## config.mk

```make
export PLATFORM = asap7
export DESIGN_NAME = booth_seq_divider
export DESIGN_NICKNAME = d
export VERILOG_FILES = /design/src/rtl/booth_pkg.sv /design/src/rtl/booth_sign_mag.sv /design/src/rtl/booth_seq_divider.sv
export SDC_FILE = /design/constraint.sdc
export NUM_CORES = 1
export LEC_CHECK = 0
export ABC_AREA = 1
export BUFFER_PORTS_ARGS = -buffer_cell BUFx4_ASAP7_75t_R
export CAP_MARGIN = 0
export CORE_UTILIZATION = 30
export CORNER = TC
export DETAILED_ROUTE_END_ITERATION = 10
export GPL_ROUTABILITY_DRIVEN = 0
export MAX_ROUTING_LAYER = M5
export PLACE_DENSITY_LB_ADDON = 0.1
export SYNTH_ARGS = -nofsm -noshare
export SYNTH_HDL_FRONTEND = slang
export SYNTH_HIERARCHICAL = 1
export SYNTH_MINIMUM_KEEP_SIZE = 0
export SYNTH_SLANG_ARGS = --single-unit
```

## constraint.sdc

```tcl
# times in ps, capacitances in fF
create_clock -name clk -period 380 [get_ports clk]
set_clock_uncertainty 5 [all_clocks]
set_input_delay 95 -clock clk [delete_from_list [all_inputs] [get_ports clk]]
set_output_delay 95 -clock clk [all_outputs]
set_load 3 [all_outputs]
```

## src/rtl/booth_pkg.sv

```systemverilog
// Shared definitions for the Booth multiplier/divider tile.
package booth_pkg;

  localparam int unsigned W_DEF = 4;

  typedef enum logic [1:0] {
    IDLE = 2'd0,
    CALC = 2'd1,
    FIX  = 2'd2
  } state_e;

  // Iteration counter width for a 2w-bit dividend.
  function automatic int unsigned cnt_width(input int unsigned w);
    return $clog2(2 * w);
  endfunction

  localparam int unsigned CNT_W_DEF = cnt_width(W_DEF);

endpackage

```

## src/rtl/booth_sign_mag.sv

```systemverilog
// Combinational two's-complement helper: conditionally negates a value and
// reports its sign bit. With neg_i tied to the sign bit this yields |value|.
module booth_sign_mag #(
  parameter int unsigned N = 4
) (
  input  logic [N-1:0] val_i,
  input  logic         neg_i,
  output logic [N-1:0] mag_o,
  output logic         sign_o
);

  // Negate on request; the sign is simply the top bit of the input.
  always_comb begin
    sign_o = val_i[N-1];
    mag_o  = neg_i ? (N'(0) - val_i) : val_i;
  end

endmodule

```

## src/rtl/booth_seq_divider.sv

```systemverilog
// Sequential signed restoring divider: 2W-bit dividend / W-bit divisor,
// one quotient bit per clock, start/busy/done handshake.
module booth_seq_divider
  import booth_pkg::*;
#(
  parameter int unsigned W = W_DEF
) (
  input  logic           clk,
  input  logic           rst,
  input  logic           start,
  input  logic [2*W-1:0] dividend,
  input  logic [W-1:0]   divisor,
  output logic           busy,
  output logic           done,
  output logic [W-1:0]   quotient,
  output logic [W-1:0]   remainder,
  output logic           ovf,
  output logic           dbz
);

  localparam int unsigned    CW   = cnt_width(W);
  localparam logic [2*W-1:0] QLIM = (2*W)'(2 ** (W - 1));

  state_e         state_q, state_d;
  logic [CW-1:0]  cnt_q, cnt_d;
  logic [W-1:0]   rem_q, rem_d;
  logic [2*W-1:0] quo_q, quo_d;
  logic [W:0]     dvs_q, dvs_d;
  logic           sdvd_q, sdvd_d;
  logic           sdvs_q, sdvs_d;
  logic [W-1:0]   dlo_q, dlo_d;
  logic [W-1:0]   quotient_q, quotient_d;
  logic [W-1:0]   remainder_q, remainder_d;
  logic           ovf_q, ovf_d;
  logic           dbz_q, dbz_d;
  logic           done_q, done_d;

  logic [2*W-1:0] dvd_mag;
  logic           dvd_sign;
  logic [W:0]     dvs_mag;
  logic           dvs_sign;
  logic [2*W-1:0] quo_fix;
  logic [W-1:0]   rem_fix;
  logic           q_sign_unused, r_sign_unused;
  logic [W:0]     shl;
  logic [W+1:0]   trial;
  logic           q_neg, q_ovf;
  logic           unused_bits;

  booth_sign_mag #(.N(2*W)) u_dvd_abs (
    .val_i  (dividend),
    .neg_i  (dividend[2*W-1]),
    .mag_o  (dvd_mag),
    .sign_o (dvd_sign)
  );

  booth_sign_mag #(.N(W+1)) u_dvs_abs (
    .val_i  ({divisor[W-1], divisor}),
    .neg_i  (divisor[W-1]),
    .mag_o  (dvs_mag),
    .sign_o (dvs_sign)
  );

  booth_sign_mag #(.N(2*W)) u_quo_fix (
    .val_i  (quo_q),
    .neg_i  (q_neg),
    .mag_o  (quo_fix),
    .sign_o (q_sign_unused)
  );

  booth_sign_mag #(.N(W)) u_rem_fix (
    .val_i  (rem_q),
    .neg_i  (sdvd_q),
    .mag_o  (rem_fix),
    .sign_o (r_sign_unused)
  );

  // The partial remainder stays below |divisor| <= 2^(W-1), so trial[W] and the
  // upper half of the fixed-up quotient carry no information.
  assign unused_bits = ^{q_sign_unused, r_sign_unused, trial[W], quo_fix[2*W-1:W]};

  // Next-state, datapath and result computation.
  always_comb begin
    state_d     = state_q;
    cnt_d       = cnt_q;
    rem_d       = rem_q;
    quo_d       = quo_q;
    dvs_d       = dvs_q;
    sdvd_d      = sdvd_q;
    sdvs_d      = sdvs_q;
    dlo_d       = dlo_q;
    quotient_d  = quotient_q;
    remainder_d = remainder_q;
    ovf_d       = ovf_q;
    dbz_d       = dbz_q;
    done_d      = 1'b0;

    shl   = {rem_q, quo_q[2*W-1]};
    trial = {1'b0, shl} - {1'b0, dvs_q};
    q_neg = sdvd_q ^ sdvs_q;
    // A negative quotient may reach -2^(W-1); a positive one only 2^(W-1)-1.
    q_ovf = q_neg ? (quo_q > QLIM) : (quo_q >= QLIM);

    case (state_q)
      IDLE: begin
        if (start) begin
          sdvd_d  = dvd_sign;
          sdvs_d  = dvs_sign;
          dvs_d   = dvs_mag;
          quo_d   = dvd_mag;
          rem_d   = '0;
          dlo_d   = dividend[W-1:0];
          cnt_d   = CW'(2 * W - 1);
          state_d = (dvs_mag == '0) ? FIX : CALC;
        end
      end
      CALC: begin
        if (!trial[W+1]) begin
          rem_d = trial[W-1:0];
          quo_d = {quo_q[2*W-2:0], 1'b1};
        end else begin
          rem_d = shl[W-1:0];
          quo_d = {quo_q[2*W-2:0], 1'b0};
        end
        if (cnt_q == '0) begin
          state_d = FIX;
        end else begin
          cnt_d = cnt_q - CW'(1);
        end
      end
      FIX: begin
        done_d  = 1'b1;
        state_d = IDLE;
        if (dvs_q == '0) begin
          quotient_d  = '1;
          remainder_d = dlo_q;
          ovf_d       = 1'b0;
          dbz_d       = 1'b1;
        end else begin
          remainder_d = rem_fix;
          ovf_d       = q_ovf;
          dbz_d       = 1'b0;
          if (q_ovf) begin
            quotient_d = q_neg ? {1'b1, {(W-1){1'b0}}} : {1'b0, {(W-1){1'b1}}};
          end else begin
            quotient_d = quo_fix[W-1:0];
          end
        end
      end
      default: state_d = IDLE;
    endcase
  end

  // State and datapath registers; reset aborts any operation.
  always_ff @(posedge clk or posedge rst) begin
    if (rst) begin
      state_q     <= IDLE;
      cnt_q       <= '0;
      rem_q       <= '0;
      quo_q       <= '0;
      dvs_q       <= '0;
      sdvd_q      <= 1'b0;
      sdvs_q      <= 1'b0;
      dlo_q       <= '0;
      quotient_q  <= '0;
      remainder_q <= '0;
      ovf_q       <= 1'b0;
      dbz_q       <= 1'b0;
      done_q      <= 1'b0;
    end else begin
      state_q     <= state_d;
      cnt_q       <= cnt_d;
      rem_q       <= rem_d;
      quo_q       <= quo_d;
      dvs_q       <= dvs_d;
      sdvd_q      <= sdvd_d;
      sdvs_q      <= sdvs_d;
      dlo_q       <= dlo_d;
      quotient_q  <= quotient_d;
      remainder_q <= remainder_d;
      ovf_q       <= ovf_d;
      dbz_q       <= dbz_d;
      done_q      <= done_d;
    end
  end

  assign busy      = (state_q != IDLE);
  assign done      = done_q;
  assign quotient  = quotient_q;
  assign remainder = remainder_q;
  assign ovf       = ovf_q;
  assign dbz       = dbz_q;

endmodule
```

## asap7_excerpts/config.mk

```make
# Excerpt of asap7/config.mk
# The design's config.mk overrides what is set with ?=.
export DONT_USE_CELLS          = *x1p*_ASAP7* *xp*_ASAP7*
export DONT_USE_CELLS          += SDF* ICG*
export IO_PLACER_H             ?= M4
export IO_PLACER_V             ?= M5
export PLACE_DENSITY ?= 0.60
export MIN_ROUTING_LAYER       ?= M2
export MIN_CLK_ROUTING_LAYER   ?= M4
export MAX_ROUTING_LAYER       ?= M7
```

## asap7_excerpts/tech.lef

```lef
# Excerpt of asap7/lef/asap7_tech_1x_201209.lef
LAYER M2
  TYPE ROUTING ;
  DIRECTION HORIZONTAL ;
  WIDTH 0.018 ;
  PITCH 0.045 0.036 ;
END M2
LAYER M3
  TYPE ROUTING ;
  DIRECTION VERTICAL ;
  PITCH 0.036 ;
  WIDTH 0.018 ;
END M3
LAYER M4
  TYPE ROUTING ;
  DIRECTION HORIZONTAL ;
  PITCH 0.048 ;
  WIDTH 0.024 ;
END M4
LAYER M5
  TYPE ROUTING ;
  DIRECTION VERTICAL ;
  PITCH 0.048 ;
  WIDTH 0.024 ;
END M5
LAYER M6
  TYPE ROUTING ;
  DIRECTION HORIZONTAL ;
  PITCH 0.064 ;
  WIDTH 0.032 ;
END M6
LAYER M7
  TYPE ROUTING ;
  DIRECTION VERTICAL ;
  PITCH 0.064 ;
  WIDTH 0.032 ;
  TYPE ROUTING ;
  DIRECTION VERTICAL ;
END M7
# Excerpt of asap7/lef/asap7sc7p5t_28_R_1x_220121a.lef
SITE asap7sc7p5t
  CLASS CORE ;
  SIZE 0.054 BY 0.270 ;
END asap7sc7p5t
```

## asap7_excerpts/setRC.tcl

```tcl
# Excerpt of asap7/setRC.tcl
# kohm/um and fF/um, for estimates until the routed wires are extracted.
set_layer_rc -layer M2 -resistance 4.62311E-02 -capacitance 1.84542E-01
set_layer_rc -layer M3 -resistance 3.63251E-02 -capacitance 1.53955E-01
set_layer_rc -layer M4 -resistance 2.03083E-02 -capacitance 1.89434E-01
set_layer_rc -layer M5 -resistance 1.93005E-02 -capacitance 1.71593E-01
set_layer_rc -layer M6 -resistance 1.18619E-02 -capacitance 1.76146E-01
set_layer_rc -layer M7 -resistance 1.25311E-02 -capacitance 1.47030E-01
set_wire_rc -signal -resistance 3.23151E-02 -capacitance 1.73323E-01
set_wire_rc -clock -resistance 5.13971E-02 -capacitance 1.44549E-01
```

## asap7_excerpts/cells.lib

```liberty
/* Parts of the Liberty data used for synthesis and timing (excerpt, values as in the source). It
   holds, for a selection of cell families, the type with the most total area after synthesis of run
   1. Some cells of the worst setup path after layout of run 1 are included. Delay tables are given
   for some arcs of that path, cut to the rows and columns near its slews and loads. Further tables
   are examples, with their first few index points only. Units and nominal conditions, the same in
   each file, are given once. Other cells, attributes and tables are omitted. */
/* asap7/lib/NLDM/asap7sc7p5t_AO_RVT_TT_nldm_211120.lib.gz */
library (asap7sc7p5t_AO_RVT_TT_nldm_211120) {
  delay_model : table_lookup;
  capacitive_load_unit (1,ff);
  leakage_power_unit : "1pW";
  time_unit : "1ps";
  voltage_unit : "1V";
  input_threshold_pct_fall : 50;
  input_threshold_pct_rise : 50;
  nom_temperature : 25;
  nom_voltage : 0.7;
  output_threshold_pct_fall : 50;
  output_threshold_pct_rise : 50;
  slew_lower_threshold_pct_fall : 10;
  slew_lower_threshold_pct_rise : 10;
  slew_upper_threshold_pct_fall : 90;
  slew_upper_threshold_pct_rise : 90;
  operating_conditions (PVT_0P7V_25C) {
    process : 1;
    temperature : 25;
    voltage : 0.7;
  }
  cell (AO21x1_ASAP7_75t_R) {
    area : 0.08748;
    leakage_power () {
      value : 121.333;
    }
    pin (Y) {
      direction : output;
      function : "(A1 * A2) + (B)";
    }
    pin (A1) {
      direction : input;
      capacitance : 0.556025;
    }
    pin (A2) {
      direction : input;
      capacitance : 0.57002;
    }
    pin (B) {
      direction : input;
      capacitance : 0.570737;
    }
  }
}
/* asap7/lib/NLDM/asap7sc7p5t_INVBUF_RVT_TT_nldm_220122.lib.gz */
library (asap7sc7p5t_INVBUF_RVT_TT_nldm_211120) {
  lu_table_template (delay_template_7x7_x1) {
    variable_1 : input_net_transition;
    variable_2 : total_output_net_capacitance;
  }
  cell (BUFx4_ASAP7_75t_R) {
    area : 0.10206;
    pin (Y) {
      direction : output;
      function : "A";
      timing () {
        related_pin : "A";
        timing_sense : positive_unate;
        timing_type : combinational;
        cell_rise (delay_template_7x7_x1) {
          index_1 ("10, 20, 40");
          index_2 ("2.88, 5.76");
          values ( \
            "25.4088, 29.4016", \
            "28.9771, 32.7854", \
            "35.6106, 39.4194" \
          );
        }
      }
    }
    pin (A) {
      direction : input;
      capacitance : 0.538751;
    }
  }
}
/* asap7/lib/NLDM/asap7sc7p5t_OA_RVT_TT_nldm_211120.lib.gz */
library (asap7sc7p5t_OA_RVT_TT_nldm_211120) {
  cell (OAI21x1_ASAP7_75t_R) {
    area : 0.11664;
    leakage_power () {
      value : 140.085;
    }
    pin (Y) {
      direction : output;
      function : "(!A1 * !A2) + (!B)";
    }
    pin (A1) {
      direction : input;
      capacitance : 1.1124;
    }
    pin (A2) {
      direction : input;
      capacitance : 0.952497;
    }
    pin (B) {
      direction : input;
      capacitance : 1.25069;
    }
  }
}
/* asap7/lib/NLDM/asap7sc7p5t_SEQ_RVT_TT_nldm_220123.lib */
library (asap7sc7p5t_SEQ_RVT_TT_nldm_220123) {
  lu_table_template (delay_template_7x7) {
    variable_1 : input_net_transition;
    variable_2 : total_output_net_capacitance;
  }
  power_lut_template (passive_power_template_7x1) {
    variable_1 : input_transition_time;
  }
  cell (DFFASRHQNx1_ASAP7_75t_R) {
    area : 0.37908;
    leakage_power () {
      value : 288.555;
    }
    pin (QN) {
      direction : output;
      function : "IQN";
      timing () {
        related_pin : "CLK";
        timing_sense : non_unate;
        timing_type : rising_edge;
        cell_fall (delay_template_7x7) {
          index_1 ("10, 20, 40");
          index_2 ("1.44, 2.88, 5.76");
          values ( \
            "59.8579, 68.9454, 82.3745", \
            "63.2169, 72.3062, 85.7377", \
            "68.8819, 77.9739, 91.4094" \
          );
        }
      }
    }
    pin (CLK) {
      direction : input;
      capacitance : 0.462899;
      internal_power () {
        when : "(!D * !RESETN * !SETN * !QN)";
        rise_power (passive_power_template_7x1) {
          index_1 ("5, 10");
          values ( \
            "0.267014, 0.264108" \
          );
        }
      }
    }
    pin (D) {
      direction : input;
      capacitance : 0.561679;
    }
    pin (RESETN) {
      direction : input;
      capacitance : 0.73979;
    }
    pin (SETN) {
      direction : input;
      capacitance : 1.07945;
    }
    ff (IQN,IQNN) {
      clear : "!SETN";
      clocked_on : "CLK";
      next_state : "!D";
      preset : "!RESETN";
    }
  }
}
/* asap7/lib/NLDM/asap7sc7p5t_SIMPLE_RVT_TT_nldm_211120.lib.gz */
library (asap7sc7p5t_SIMPLE_RVT_TT_nldm_211120) {
  lu_table_template (delay_template_7x7_x1) {
    variable_1 : input_net_transition;
    variable_2 : total_output_net_capacitance;
  }
  cell (NAND2x1_ASAP7_75t_R) {
    area : 0.08748;
    leakage_power () {
      value : 91.2355;
    }
    pin (Y) {
      direction : output;
      function : "(!A) + (!B)";
      timing () {
        related_pin : "B";
        timing_sense : negative_unate;
        timing_type : combinational;
        cell_rise (delay_template_7x7_x1) {
          index_1 ("40, 80, 160");
          index_2 ("1.44, 2.88");
          values ( \
            "22.5123, 29.8862", \
            "30.6965, 40.686", \
            "42.2914, 56.0224" \
          );
        }
      }
    }
    pin (A) {
      direction : input;
      capacitance : 0.990183;
    }
    pin (B) {
      direction : input;
      capacitance : 0.990331;
    }
  }
}
```

After elaboration in Yosys (flattened, before gate mapping)

Index checks and enable logic that the tools add are counted.

Input port bits: 15
Output and inout port bits: 12
Register bits after elaboration: 39
Word-level logic and storage cells: 62

Equality and inequality tests: 5
Muxes and demuxes: 25
Add/subtract/negate cells: 6
Reductions and logical operators: 10
$lt $le $gt $ge: 2
Bitwise gates (word level): 1

Operators with widths:

| operator            | number |
|---|---|
| $mux 4              | 8 |
| $mux 8              | 2 |
| $pmux 8 s2          | 1 |
| $logic_not 5->1     | 2 |
| $ge 8x4->1 const B  | 1 |
| $gt 8x4->1 const B  | 1 |
| $pmux 4 s2          | 1 |
| $sub 1x4->4 const A | 2 |
| $sub 1x8->8 const A | 1 |
| $mux 2              | 3 |
| $mux 3              | 2 |
| $ne 2x2->1 const B  | 3 |
| $pmux 3 s2          | 1 |
| $reduce_and 2->1    | 3 |
| $sub 5x5->6         | 1 |
| $mux 1              | 5 |
| $mux 5              | 1 |
| $sub 1x4->5 const A | 1 |
| $pmux 2 s2          | 1 |
| $reduce_bool 2->1   | 2 |
| $logic_not 3->1     | 1 |
| $reduce_and 3->1    | 1 |
| $sub 3x1->3 const B | 1 |
| $eq 2x1->1 const B  | 1 |
| 3 further kinds     | 3 |

Depth between registers and ports, before layout

Gate-level depths: netlist of run 1.

Word-level depth: 6
Gate-level depth with buffers: 9
Mapped depth without buffers: 8

Modules after synthesis

The synthesis of run 1 kept the hierarchy.

Modules (own cells, without submodules):

| module                          | area an instance (µm²) | cells each | sequential area each (µm²) | times used |
|---|---|---|---|---|
| booth_seq_divider               | 32.776                 | 243        | 14.784                     | 1 |
| booth_sign_mag at u_dvd_abs ... | 3.106                  | 28         | 0.000                      | 2 |
| booth_sign_mag at u_dvs_abs     | 2.070                  | 21         | 0.000                      | 1 |
| booth_sign_mag at u_rem_fix     | 1.458                  | 16         | 0.000                      | 1 |

Worst setup path before layout of run 1

No wires, ideal clock.

Kind: in2reg
Start point: input port divisor[3]
End point: register state_q[1]
Setup time: 21.0 ps
Stages: 8
Slack: 88.5 ps
Data arrival time: 265.4 ps
Buffers on the path: 1
Required time: 354.0 ps
Cells stage by stage: BUFx6f > OAI21x1 > NAND2x2 > XOR2x1 > OR4x1 > OA21x2 > INVx1 > AND3x1

Longest elaborated chain between the ends: 6

Ends and longest elaborated chain:

| item                 | RTL line                 | RTL |
|---|---|---|
| from (decl)          | booth_seq_divider.sv:12  | `input logic [W-1:0] divisor,` |
| $sub 1x4->5          | booth_sign_mag.sv:15     | `mag_o = neg_i ? (N'(0) - val_i) : val_i;` |
| $mux 5 *             | booth_sign_mag.sv:15     |  |
| named net dvs_mag[3] | booth_seq_divider.sv:40  | `logic [W:0] dvs_mag;` |
| $logic_not 5->1 *    | booth_seq_divider.sv:114 | `state_d = (dvs_mag == '0) ? FIX : CALC;` |
| $mux 2 *             | booth_seq_divider.sv:114 |  |
| $mux 2 *             | booth_seq_divider.sv:106 | `if (start) begin` |
| $pmux 2 s2 *         | booth_seq_divider.sv:104 | `case (state_q)` |
| to (signal assigned) | booth_seq_divider.sv:171 | `state_q <= state_d;` |
| to (decl)            | booth_seq_divider.sv:24  | `state_e state_q, state_d;` |

The timed path passes the listed nets; every way through them passes the cells marked *. The select of a mux whose other input is x is not followed.
A chain may end at the register's enable or synchronous reset.

Worst setup path after layout of run 1

Start point: register state_q[0]
End point: output port busy

Longest elaborated chain between the ends: 1

Ends and longest elaborated chain:

| item              | RTL line                 | RTL |
|---|---|---|
| $reduce_bool 2->1 | booth_seq_divider.sv:187 | `assign busy = (state_q != IDLE);` |
| to (decl)         | booth_seq_divider.sv:13  | `output logic busy,` |

Every way passes these cells.

Use of the excerpt's cells after synthesis of run 1

Cells by type:

| cell type        | number | total area (µm²) |
|---|---|---|
| DFFASRHQNx1      | 39     | 14.784 |
| AO21x1           | 36     | 3.149 |
| NAND2x1          | 36     | 3.149 |
| OAI21x1          | 25     | 2.916 |
| other types (28) | 200    | 18.517 |
| all cells        | 336    | 42.515 |

Cell delays on the worst setup path of the routed design of run 1

Extracted parasitics: loads include the wires, and delays are computed at the effective capacitance, not at the whole load.

Kind: reg2out
Launch clock arrival: 56.1 ps

Arcs:

| cell type   | arc       | edges        | input wire delay (ps) | input transition (ps) | load capacitance (fF) | arc delay (ps) | arrival at the output (ps) |
|---|---|---|---|---|---|---|---|
| DFFASRHQNx1 | CLK -> QN | rise -> fall | 0.0                   | 23.3                  | 4.92                  | 82.5           | 138.5 |
| NAND2x1     | B -> Y    | fall -> rise | 0.5                   | 54.1                  | 1.92                  | 28.1           | 167.1 |
| BUFx4       | A -> Y    | rise -> rise | 0.2                   | 31.7                  | 3.15                  | 33.1           | 200.4 |

Data arrival time: 200.7 ps
Required time: 280.0 ps
Slack: 79.3 ps

==> results.py, run 1 <==
metrics = {
    "setup_path": {
        "critPathKind": "flip-flop to primary output",
        "required_ps": 280,
        "endpoint_kind": "primary output",
        "arrival_ps": 201,
        "cp-start-kind": "flip-flop",
        "regToRegStartpoint": "state_q[1]",
        "cp-startpoint": "state_q[0]",
        "path_max_fanout": 5,
    },
    "timing": {
        "final_hold_viol_count": 0,
        "final.min_clock_period_ps": 301,
        "rsz0062_at_grt": "false",
        "clock.fmax_mhz": 3330,
        "final.setup.tns_ps": 0,
        "worst_pin_slew_ps": 121,
        "fin_hold_ws_ps": 52.9,
        "relSlewSlack_pct": 62.2,
        "fin_crit_sh_pct": 79.1,
        "setup_viol": 0,
        "worst_slack_ps": 79.3,
        "maxSlewViolCount": 0,
    },
    "route": {
        "postRouteAntennaNets": 0,
        "drt_iter0_markers": 24,
        "viasPerCell": 5.49,
        "m4_length_um": 28,
        "wl_m3_um": 332,
        "routed_wl_um": 722,
        "drc_errors": 0,
        "wl_m2_um": 347,
        "routed-via-count": 2522,
        "routedWlPerCell_um": 1.57,
        "highest_layer": "M5",
        "first_pass_iters": 3,
    },
    "cells_and_area": {
        "final_area_um2": 46.7,
        "layout.nets": 390,
        "area_growth_pct": 15.2,
        "fin_cells": 459,
        "drive_gt1_share_pct": 20.0,
        "antenna_cells": 0,
    },
    "place": {
        "placedCellCount": 451,
        "hpwlAfterDp_um": 569,
        "pre_cts_ws_ps": 53.9,
        "place_area_um2": 45.8,
        "port_buffers": 26,
    },
    "clock_tree": {
        "clock_latency_ps": 57,
        "clockBufferDepth": 2,
        "cts_setup_buffers": 0,
        "cts_buffers": 5,
        "cts.clk_slew.worst_paths_ps": 26,
        "htreeDepth": 2,
        "root_buffer": "BUFx4",
        "clock_sinks": 39,
        "cts_resized": 0,
        "ctsHoldBuffers": 0,
        "cts_tree": "built",
    },
    "pwr": {
        "p_leak_nw": 28.3,
        "power_density_nw_per_um2": 19200,
        "peakVddDrop_mv": 3.54,
    },
    "synth": {
        "syn_inst": 319,
        "yosysWarningCount": 36,
        "avgSynthCellArea_um2": 0.127,
        "syn_area_um2": 40.5,
    },
    "global_routing": {
        "grt_pass1_vias": 2413,
        "grt_pass1_wl_um": 1200,
        "grt.total_usage_pct": 6.73,
        "overflow": 0,
        "grt_max_degree": 40,
    },
    "die": {
        "dieArea_um2": 186,
        "core.rowCount": 42,
        "dieHeight_um": 13.6,
        "core_area_um2": 131,
        "start_util_pct": 30.9,
        "io_pins": 27,
        "die_x_um": 13.6,
    },
    "run": {
        "timing.max_cap.violations": 0,
    },
    "worst_hold_path": {
        "min_from": "quotient[3]",
        "worstHoldPathType": "flip-flop to flip-flop",
    },
    "status": {
        "status": "finished clean",
    },
}
[power by group]
| group | switching (mW) | internal, mW | leakage, nW |
|---|---|---|---|
| logic | 0.306 | 0.248 | 20.4 |
| clock network | 0.0443 | 0.0374 | 1.11 |
| registers | 0.0546 | 0.206 | 6.81 |
| total | 0.405 | 0.491 | 28.3 |
[routing by layer]
layer | track usage, % | up-vias
M7 | - | -
M6 | - | 0
M5 | 1.23 | 0
M4 | 1.42 | 14
M3 | 9.77 | 64
M2 | 12.8 | 1394
M1 | - | 1050
[worst max-delay path: stages (launching register included)]
cell and delay (ps):
DFFASRHQNx1 82, NAND2x1 28, BUFx4 33
[layout by cell type, fill, tap and decap left out]
cell type and instances:
AO22x1 4, TIEHIx1 39, OA22x2 2, AO21x1 36
OA211x2 1, XNOR2x1 1, INVx2 4, XOR2x1 3
BUFx10 1, OAI22x1 2, DFFASRHQNx1 39, FAx1 1
OR3x1 1, NAND2x2 3, BUFx3 3, AND4x1 1
INVx4 2, XOR2x2 10, OAI21x1 22, NAND3x1 9
AO221x1 1, AOI21x1 10, XNOR2x2 3, AND3x1 2
NOR2x1 31, NAND2x1 33, AOI22x1 2, OA21x2 8
INVx1 62, OR4x1 1, BUFx4 31, AND2x2 5
NOR2x2 2
[area by class of cell]
cell class              count  area, µm²
tie cells                  39       1.71
clock inverters             2      0.175
well taps                  84       2.45
fillers                   671       84.3
repair buffers             29       2.92
inverters                  66       2.95
multi-input cells         194       21.0
clock buffers               6      0.714
flip-flops and latches     39       14.8
[sequential cells by signal, summed over array words and instances, names as in the netlist]
name / cells
sdvs_q: 1
quo_q: 8
ovf: 1
sdvd_q: 1
done: 1
quotient: 4
rem_q: 4
dlo_q: 4
dbz: 1
state_q: 2
remainder: 4
cnt_q: 3
dvs_q: 5
[final timing paths]
| check | endpoint | slack (ps) | depth (start not counted) |
|---|---|---|---|
| worst max register to register | quo_q[4] | 80 | 5 |
| worst min-delay path | quotient[3] | 53 | 1 |
| worst max-delay path | busy | 79 | 2 |
| min in group asynchronous | quotient[0] | 78 | 3 |
| max in group asynchronous | state_q[0] | 259 | 3 |
| worst min register to register | quotient[3] | 53 | 1 |
[per-stage QoR]
stage,power (mW),util (%)
2_1_floorplan,0.765,-
3_3_place_gp,0.825,35.0
3_5_place_dp,0.825,35.0
4_1_cts,0.907,35.6
5_1_grt,0.943,35.6
6_report,0.897,35.6
(Power assumes the default switching activity.)
==> inputs of run 2 (changes only) <==
Clock period 380 ps to 290 ps, I/O delays scaled along.
==> run 2 against run 1 <==
Clock-buffer cell count up 1. First-iteration DRC count up 140%. Register-to-register slack worse by 56 ps. Largest power group unchanged. Critical endpoint unchanged. Highest routed layer unchanged. Sequential share of layout area shrank 1.0 points.
==> results.py, run 2 (synthesis results as in run 1) <==
metrics = {
    "worst_hold_path": {
        "worstHoldPathType": "primary input to flip-flop",
        "hold_depth": 2,
        "hold_end": "dlo_q[2]",
        "min_from": "dividend[2]",
    },
    "pwr": {
        "power.total_mw": 1.20,
        "peakVddDrop_mv": 4.23,
        "p_leak_nw": 30.4,
        "power_density_nw_per_um2": 25000,
    },
    "route": {
        "drt_iter0_markers": 58,
        "postRouteAntennaNets": 0,
        "routedWlPerCell_um": 1.55,
        "routed-via-count": 2606,
        "first_pass_iters": 2,
        "drc_errors": 0,
        "routed_wl_um": 737,
        "viasPerCell": 5.46,
    },
    "place": {
        "port_buffers": 26,
        "placedCellCount": 469,
        "pre_cts_ws_ps": -5.18,
        "place_area_um2": 47.4,
        "hpwlAfterDp_um": 592,
    },
    "timing": {
        "clock.fmax_mhz": 3590,
        "worst_pin_slew_ps": 121,
        "maxSlewViolCount": 0,
        "relSlewSlack_pct": 62.1,
        "final.min_clock_period_ps": 279,
        "fin_crit_sh_pct": 96.2,
        "worst_slack_ps": 11.1,
        "final_hold_viol_count": 0,
        "setup_viol": 0,
        "rsz0062_at_grt": "false",
    },
    "cells_and_area": {
        "area.sequential_um2": 14.8,
        "antenna_cells": 0,
        "layout.nets": 408,
        "area_growth_pct": 19.1,
        "fin_cells": 477,
        "final_area_um2": 48.3,
        "reg.largest.list": "quo_q: 8 flops, dvs_q: 5 flops",
        "final_cell_mix": "62 x INVx1, 39 x DFFASRHQNx1, 39 x TIEHIx1, 36 x AO21x1, 33 x NAND2x1",
        "final_common_cell": "INVx1",
        "regMostFlops": "quo_q",
        "multiInputGateArea_um2": 21.0,
        "largest_reg_flops": 8,
        "drive_gt1_share_pct": 23.7,
        "fill_cells": 712,
        "final_util_pct": 36.8,
    },
    "setup_path": {
        "reg2reg_setup_slack_ps": 24,
        "worst-r2r-cell-count": 8,
        "endpoint_kind": "primary output",
        "path_max_fanout": 5,
        "slowest_delay_ps": 83,
        "cp-start-kind": "flip-flop",
        "regToRegStartpoint": "sdvs_q",
        "arrival_ps": 201,
        "slowest_stage": "DFFASRHQNx1",
        "path_buf_inv": 1,
        "required_ps": 213,
        "crit_chain": "NAND2x1, BUFx4",
        "cp-startpoint": "state_q[0]",
        "r2r-end": "quotient[1]",
        "critPathKind": "flip-flop to primary output",
        "cp.depth": 2,
        "cpLargestDelayFamily": "flip-flops",
    },
    "clock_tree": {
        "cts_resized": 0,
        "cts.clk_slew.worst_paths_ps": 24,
        "cts_tree": "built",
        "clock_sinks": 39,
        "cts_setup_buffers": 0,
        "ctsHoldBuffers": 0,
        "cts_buffers": 5,
        "clock_latency_ps": 57,
        "root_buffer": "BUFx4",
        "htreeDepth": 2,
        "clockBufferDepth": 2,
    },
    "global_routing": {
        "grt_pass1_wl_um": 1250,
        "overflow": 0,
        "grt_max_degree": 40,
        "grt_pass1_vias": 2563,
        "grt.total_usage_pct": 6.94,
    },
    "run": {
        "timing.max_cap.violations": 0,
    },
    "status": {
        "status": "finished clean",
    },
    "die": {
        "core_area_um2": 131,
        "dieHeight_um": 13.6,
        "die_x_um": 13.6,
        "core.rowCount": 42,
        "dieArea_um2": 186,
        "start_util_pct": 30.9,
        "io_pins": 27,
    },
}
run 2: where the power goes:
part           total [mW]  internal (mW)  switching, mW
logic               0.767          0.352          0.415
clock network       0.106         0.0507         0.0554
registers           0.332          0.271         0.0610
total                1.20          0.673          0.532
run 2: layer usage:
metal / global-route usage (%) / vias to the layer above / wire length [µm]
M5: 1.35 / 0 / 15
M2: 12.9 / 1442 / 341
M3: 10.5 / 64 / 350
M6: - / 0 / 0
M7: - / - / 0
M1: - / 1086 / -
M4: 1.27 / 14 / 28
run 2: per-stage QoR:
| stage | hold slack (ps) | setup TNS (ps) |
|---|---|---|
| floorplan | 51.4 | 0 |
| global placement | 54.1 | -1.97 |
| detailed placement | 54.6 | -5.18 |
| CTS | 38.7 | 0 |
| global route | 38.6 | 0 |
| finish | 39.9 | 0 |
run 2: worst max path at each step:
| stage | to | slack, ps |
|---|---|---|
| after floorplan | state_q[1] | 21 |
| after global placement | state_q[1] | -2 |
| after detailed placement | state_q[1] | -5 |
| after CTS | busy | 9 |
| after global routing | busy | 2 |
| final | busy | 11 |
run 2: cell type report:
type / instances / area share, %
clock buffer: 7 / 1.63
clock inverter: 1 / 0.181
inverter: 66 / 6.10
multi-input combinational: 194 / 43.6
sequential: 39 / 30.6
tap: 84 / 5.07
tie: 39 / 3.53
timing repair buffer: 47 / 9.30
run 2: worst reg2reg max path, delay by kind of cell (launching register included):
family | cells | stage delay, ps
AOI/OAI and AO/OA | 4 | 71
xor gates and xnor gates | 1 | 56
buffers and inverters | 1 | 13
DFF | 1 | 73
and+or+nand+nor | 2 | 31
==> inputs of run 3 (changes only) <==
Clock period 290 ps to 360 ps, I/O delays scaled along.
==> run 3 against run 2 <==
Power is 21% lower. Largest cell class unchanged. Cell count decreased by 3.6%. Hold slack gained 13 ps. Non-clock buffer count down 17. Sequential share of layout area grew 0.96 points. Critical endpoint unchanged. Clock-buffer cell count down 1. Clock power is 18% lower. Die area unchanged. Via count shrank 2.9%. First-iteration DRC count is 14% lower.
==> results.py, run 3 (synthesis results as in run 1) <==
metrics = {
    "cells_and_area": {
        "fin_cells": 460,
        "reg.largest.list": "quo_q: 8 flops, dvs_q: 5 flops",
        "largest_reg_flops": 8,
        "multiInputGateArea_um2": 21.0,
        "area.sequential_um2": 14.8,
        "area_growth_pct": 15.4,
        "layout.nets": 391,
        "regMostFlops": "quo_q",
        "drive_gt1_share_pct": 20.2,
        "final_cell_mix": "62 x INVx1, 39 x DFFASRHQNx1, 39 x TIEHIx1, 36 x AO21x1, 33 x NAND2x1",
        "final_area_um2": 46.8,
        "final_common_cell": "INVx1",
        "antenna_cells": 0,
        "fill_cells": 685,
    },
    "die": {
        "dieHeight_um": 13.6,
        "die_x_um": 13.6,
        "dieArea_um2": 186,
        "io_pins": 27,
        "core_area_um2": 131,
        "start_util_pct": 30.9,
        "core.rowCount": 42,
    },
    "timing": {
        "fin_hold_ws_ps": 52.5,
        "setup_viol": 0,
        "clock.fmax_mhz": 3390,
        "final.min_clock_period_ps": 295,
        "fin_crit_sh_pct": 82.1,
        "final.setup.tns_ps": 0,
        "rsz0062_at_grt": "false",
        "relSlewSlack_pct": 61.0,
        "worst_pin_slew_ps": 125,
        "final_hold_viol_count": 0,
        "maxSlewViolCount": 0,
    },
    "global_routing": {
        "grt_max_degree": 40,
        "overflow": 0,
        "grt_pass1_vias": 2399,
        "grt_pass1_wl_um": 1190,
        "grt.total_usage_pct": 6.81,
    },
    "route": {
        "routed_wl_um": 722,
        "postRouteAntennaNets": 0,
        "drt_iter0_markers": 50,
        "routedWlPerCell_um": 1.57,
        "routed-via-count": 2531,
        "drc_errors": 0,
        "first_pass_iters": 2,
        "viasPerCell": 5.50,
    },
    "pwr": {
        "power.total_mw": 0.949,
        "peakVddDrop_mv": 4.72,
        "power_density_nw_per_um2": 20300,
        "p_leak_nw": 28.4,
    },
    "setup_path": {
        "reg2reg_setup_slack_ps": 78,
        "arrival_ps": 200,
        "regToRegStartpoint": "sdvd_q",
        "endpoint_kind": "primary output",
        "critPathKind": "flip-flop to primary output",
        "worst-r2r-cell-count": 6,
        "path_max_fanout": 5,
        "r2r-end": "quotient[0]",
        "cp-start-kind": "flip-flop",
        "required_ps": 265,
    },
    "clock_tree": {
        "clockBufferDepth": 2,
        "cts_buffers": 5,
        "clock_sinks": 39,
        "cts_resized": 0,
        "ctsHoldBuffers": 0,
        "cts.clk_slew.worst_paths_ps": 25,
        "root_buffer": "BUFx4",
        "clock_latency_ps": 58,
        "htreeDepth": 2,
        "cts_setup_buffers": 0,
        "cts_tree": "built",
    },
    "worst_hold_path": {
        "hold_end": "quotient[3]",
        "hold_depth": 1,
        "worstHoldPathType": "flip-flop to flip-flop",
        "min_from": "quotient[3]",
    },
    "place": {
        "port_buffers": 26,
        "place_area_um2": 45.9,
        "hpwlAfterDp_um": 563,
        "placedCellCount": 452,
    },
    "run": {
        "timing.max_cap.violations": 0,
    },
    "status": {
        "status": "finished clean",
    },
}
[run 3: changes by cell type in the layout (fill, tap and decap cells not counted), sizes merged]
cell	previous run	this run
INV	67	68
BUF	54	36
[run 3: metal layers]
layer | vias up | share of wire, % | track usage [%] | wire, µm
M7 | - | 0 | - | 0
M6 | 0 | 0 | - | 0
M5 | 0 | 2.5 | 1.58 | 18
M3 | 55 | 47 | 9.92 | 338
M2 | 1408 | 46 | 12.4 | 335
M4 | 16 | 4.2 | 1.73 | 30
M1 | 1052 | - | - | -
[run 3: cell type report]
type | count | share of cell area (%)
flip-flops and latches | 39 | 31.6
repair buffers | 30 | 6.42
tie cells | 39 | 3.64
clock inverters | 2 | 0.374
well taps | 84 | 5.23
multi-input cells | 194 | 44.9
inverters | 66 | 6.29
clock buffers | 6 | 1.53
[run 3: through the flow]
step	setup WS, ps	utilization, %
after floorplan	73.5	-
after global placement	42.9	35.0
after detailed placement	38.0	35.0
after CTS	61.3	35.7
after global routing	57.4	35.7
final	64.6	35.7
[run 3: where the power goes]
| group | internal [mW] | switching, mW | total, mW |
|---|---|---|---|
| clock network | 0.0394 | 0.0474 | 0.0868 |
| registers | 0.218 | 0.0571 | 0.275 |
| logic | 0.263 | 0.323 | 0.587 |
[run 3: worst max path at each step]
| stage | slack, ps | endpoint | startpoint | cells past startpoint |
|---|---|---|---|---|
| final | 65 | busy | state_q[0] | 2 |
| after global routing | 57 | busy | state_q[0] | 2 |
| after CTS | 61 | busy | state_q[0] | 2 |
| after detailed placement | 38 | state_q[1] | divisor[3] | 8 |
| after global placement | 43 | state_q[1] | divisor[3] | 8 |
| after floorplan | 74 | state_q[1] | divisor[3] | 8 |
[run 3: worst max-delay path, stage by stage, from the launching register on]
cell	delay, ps
DFFASRHQNx1	82
NAND2x1	27
BUFx4	33
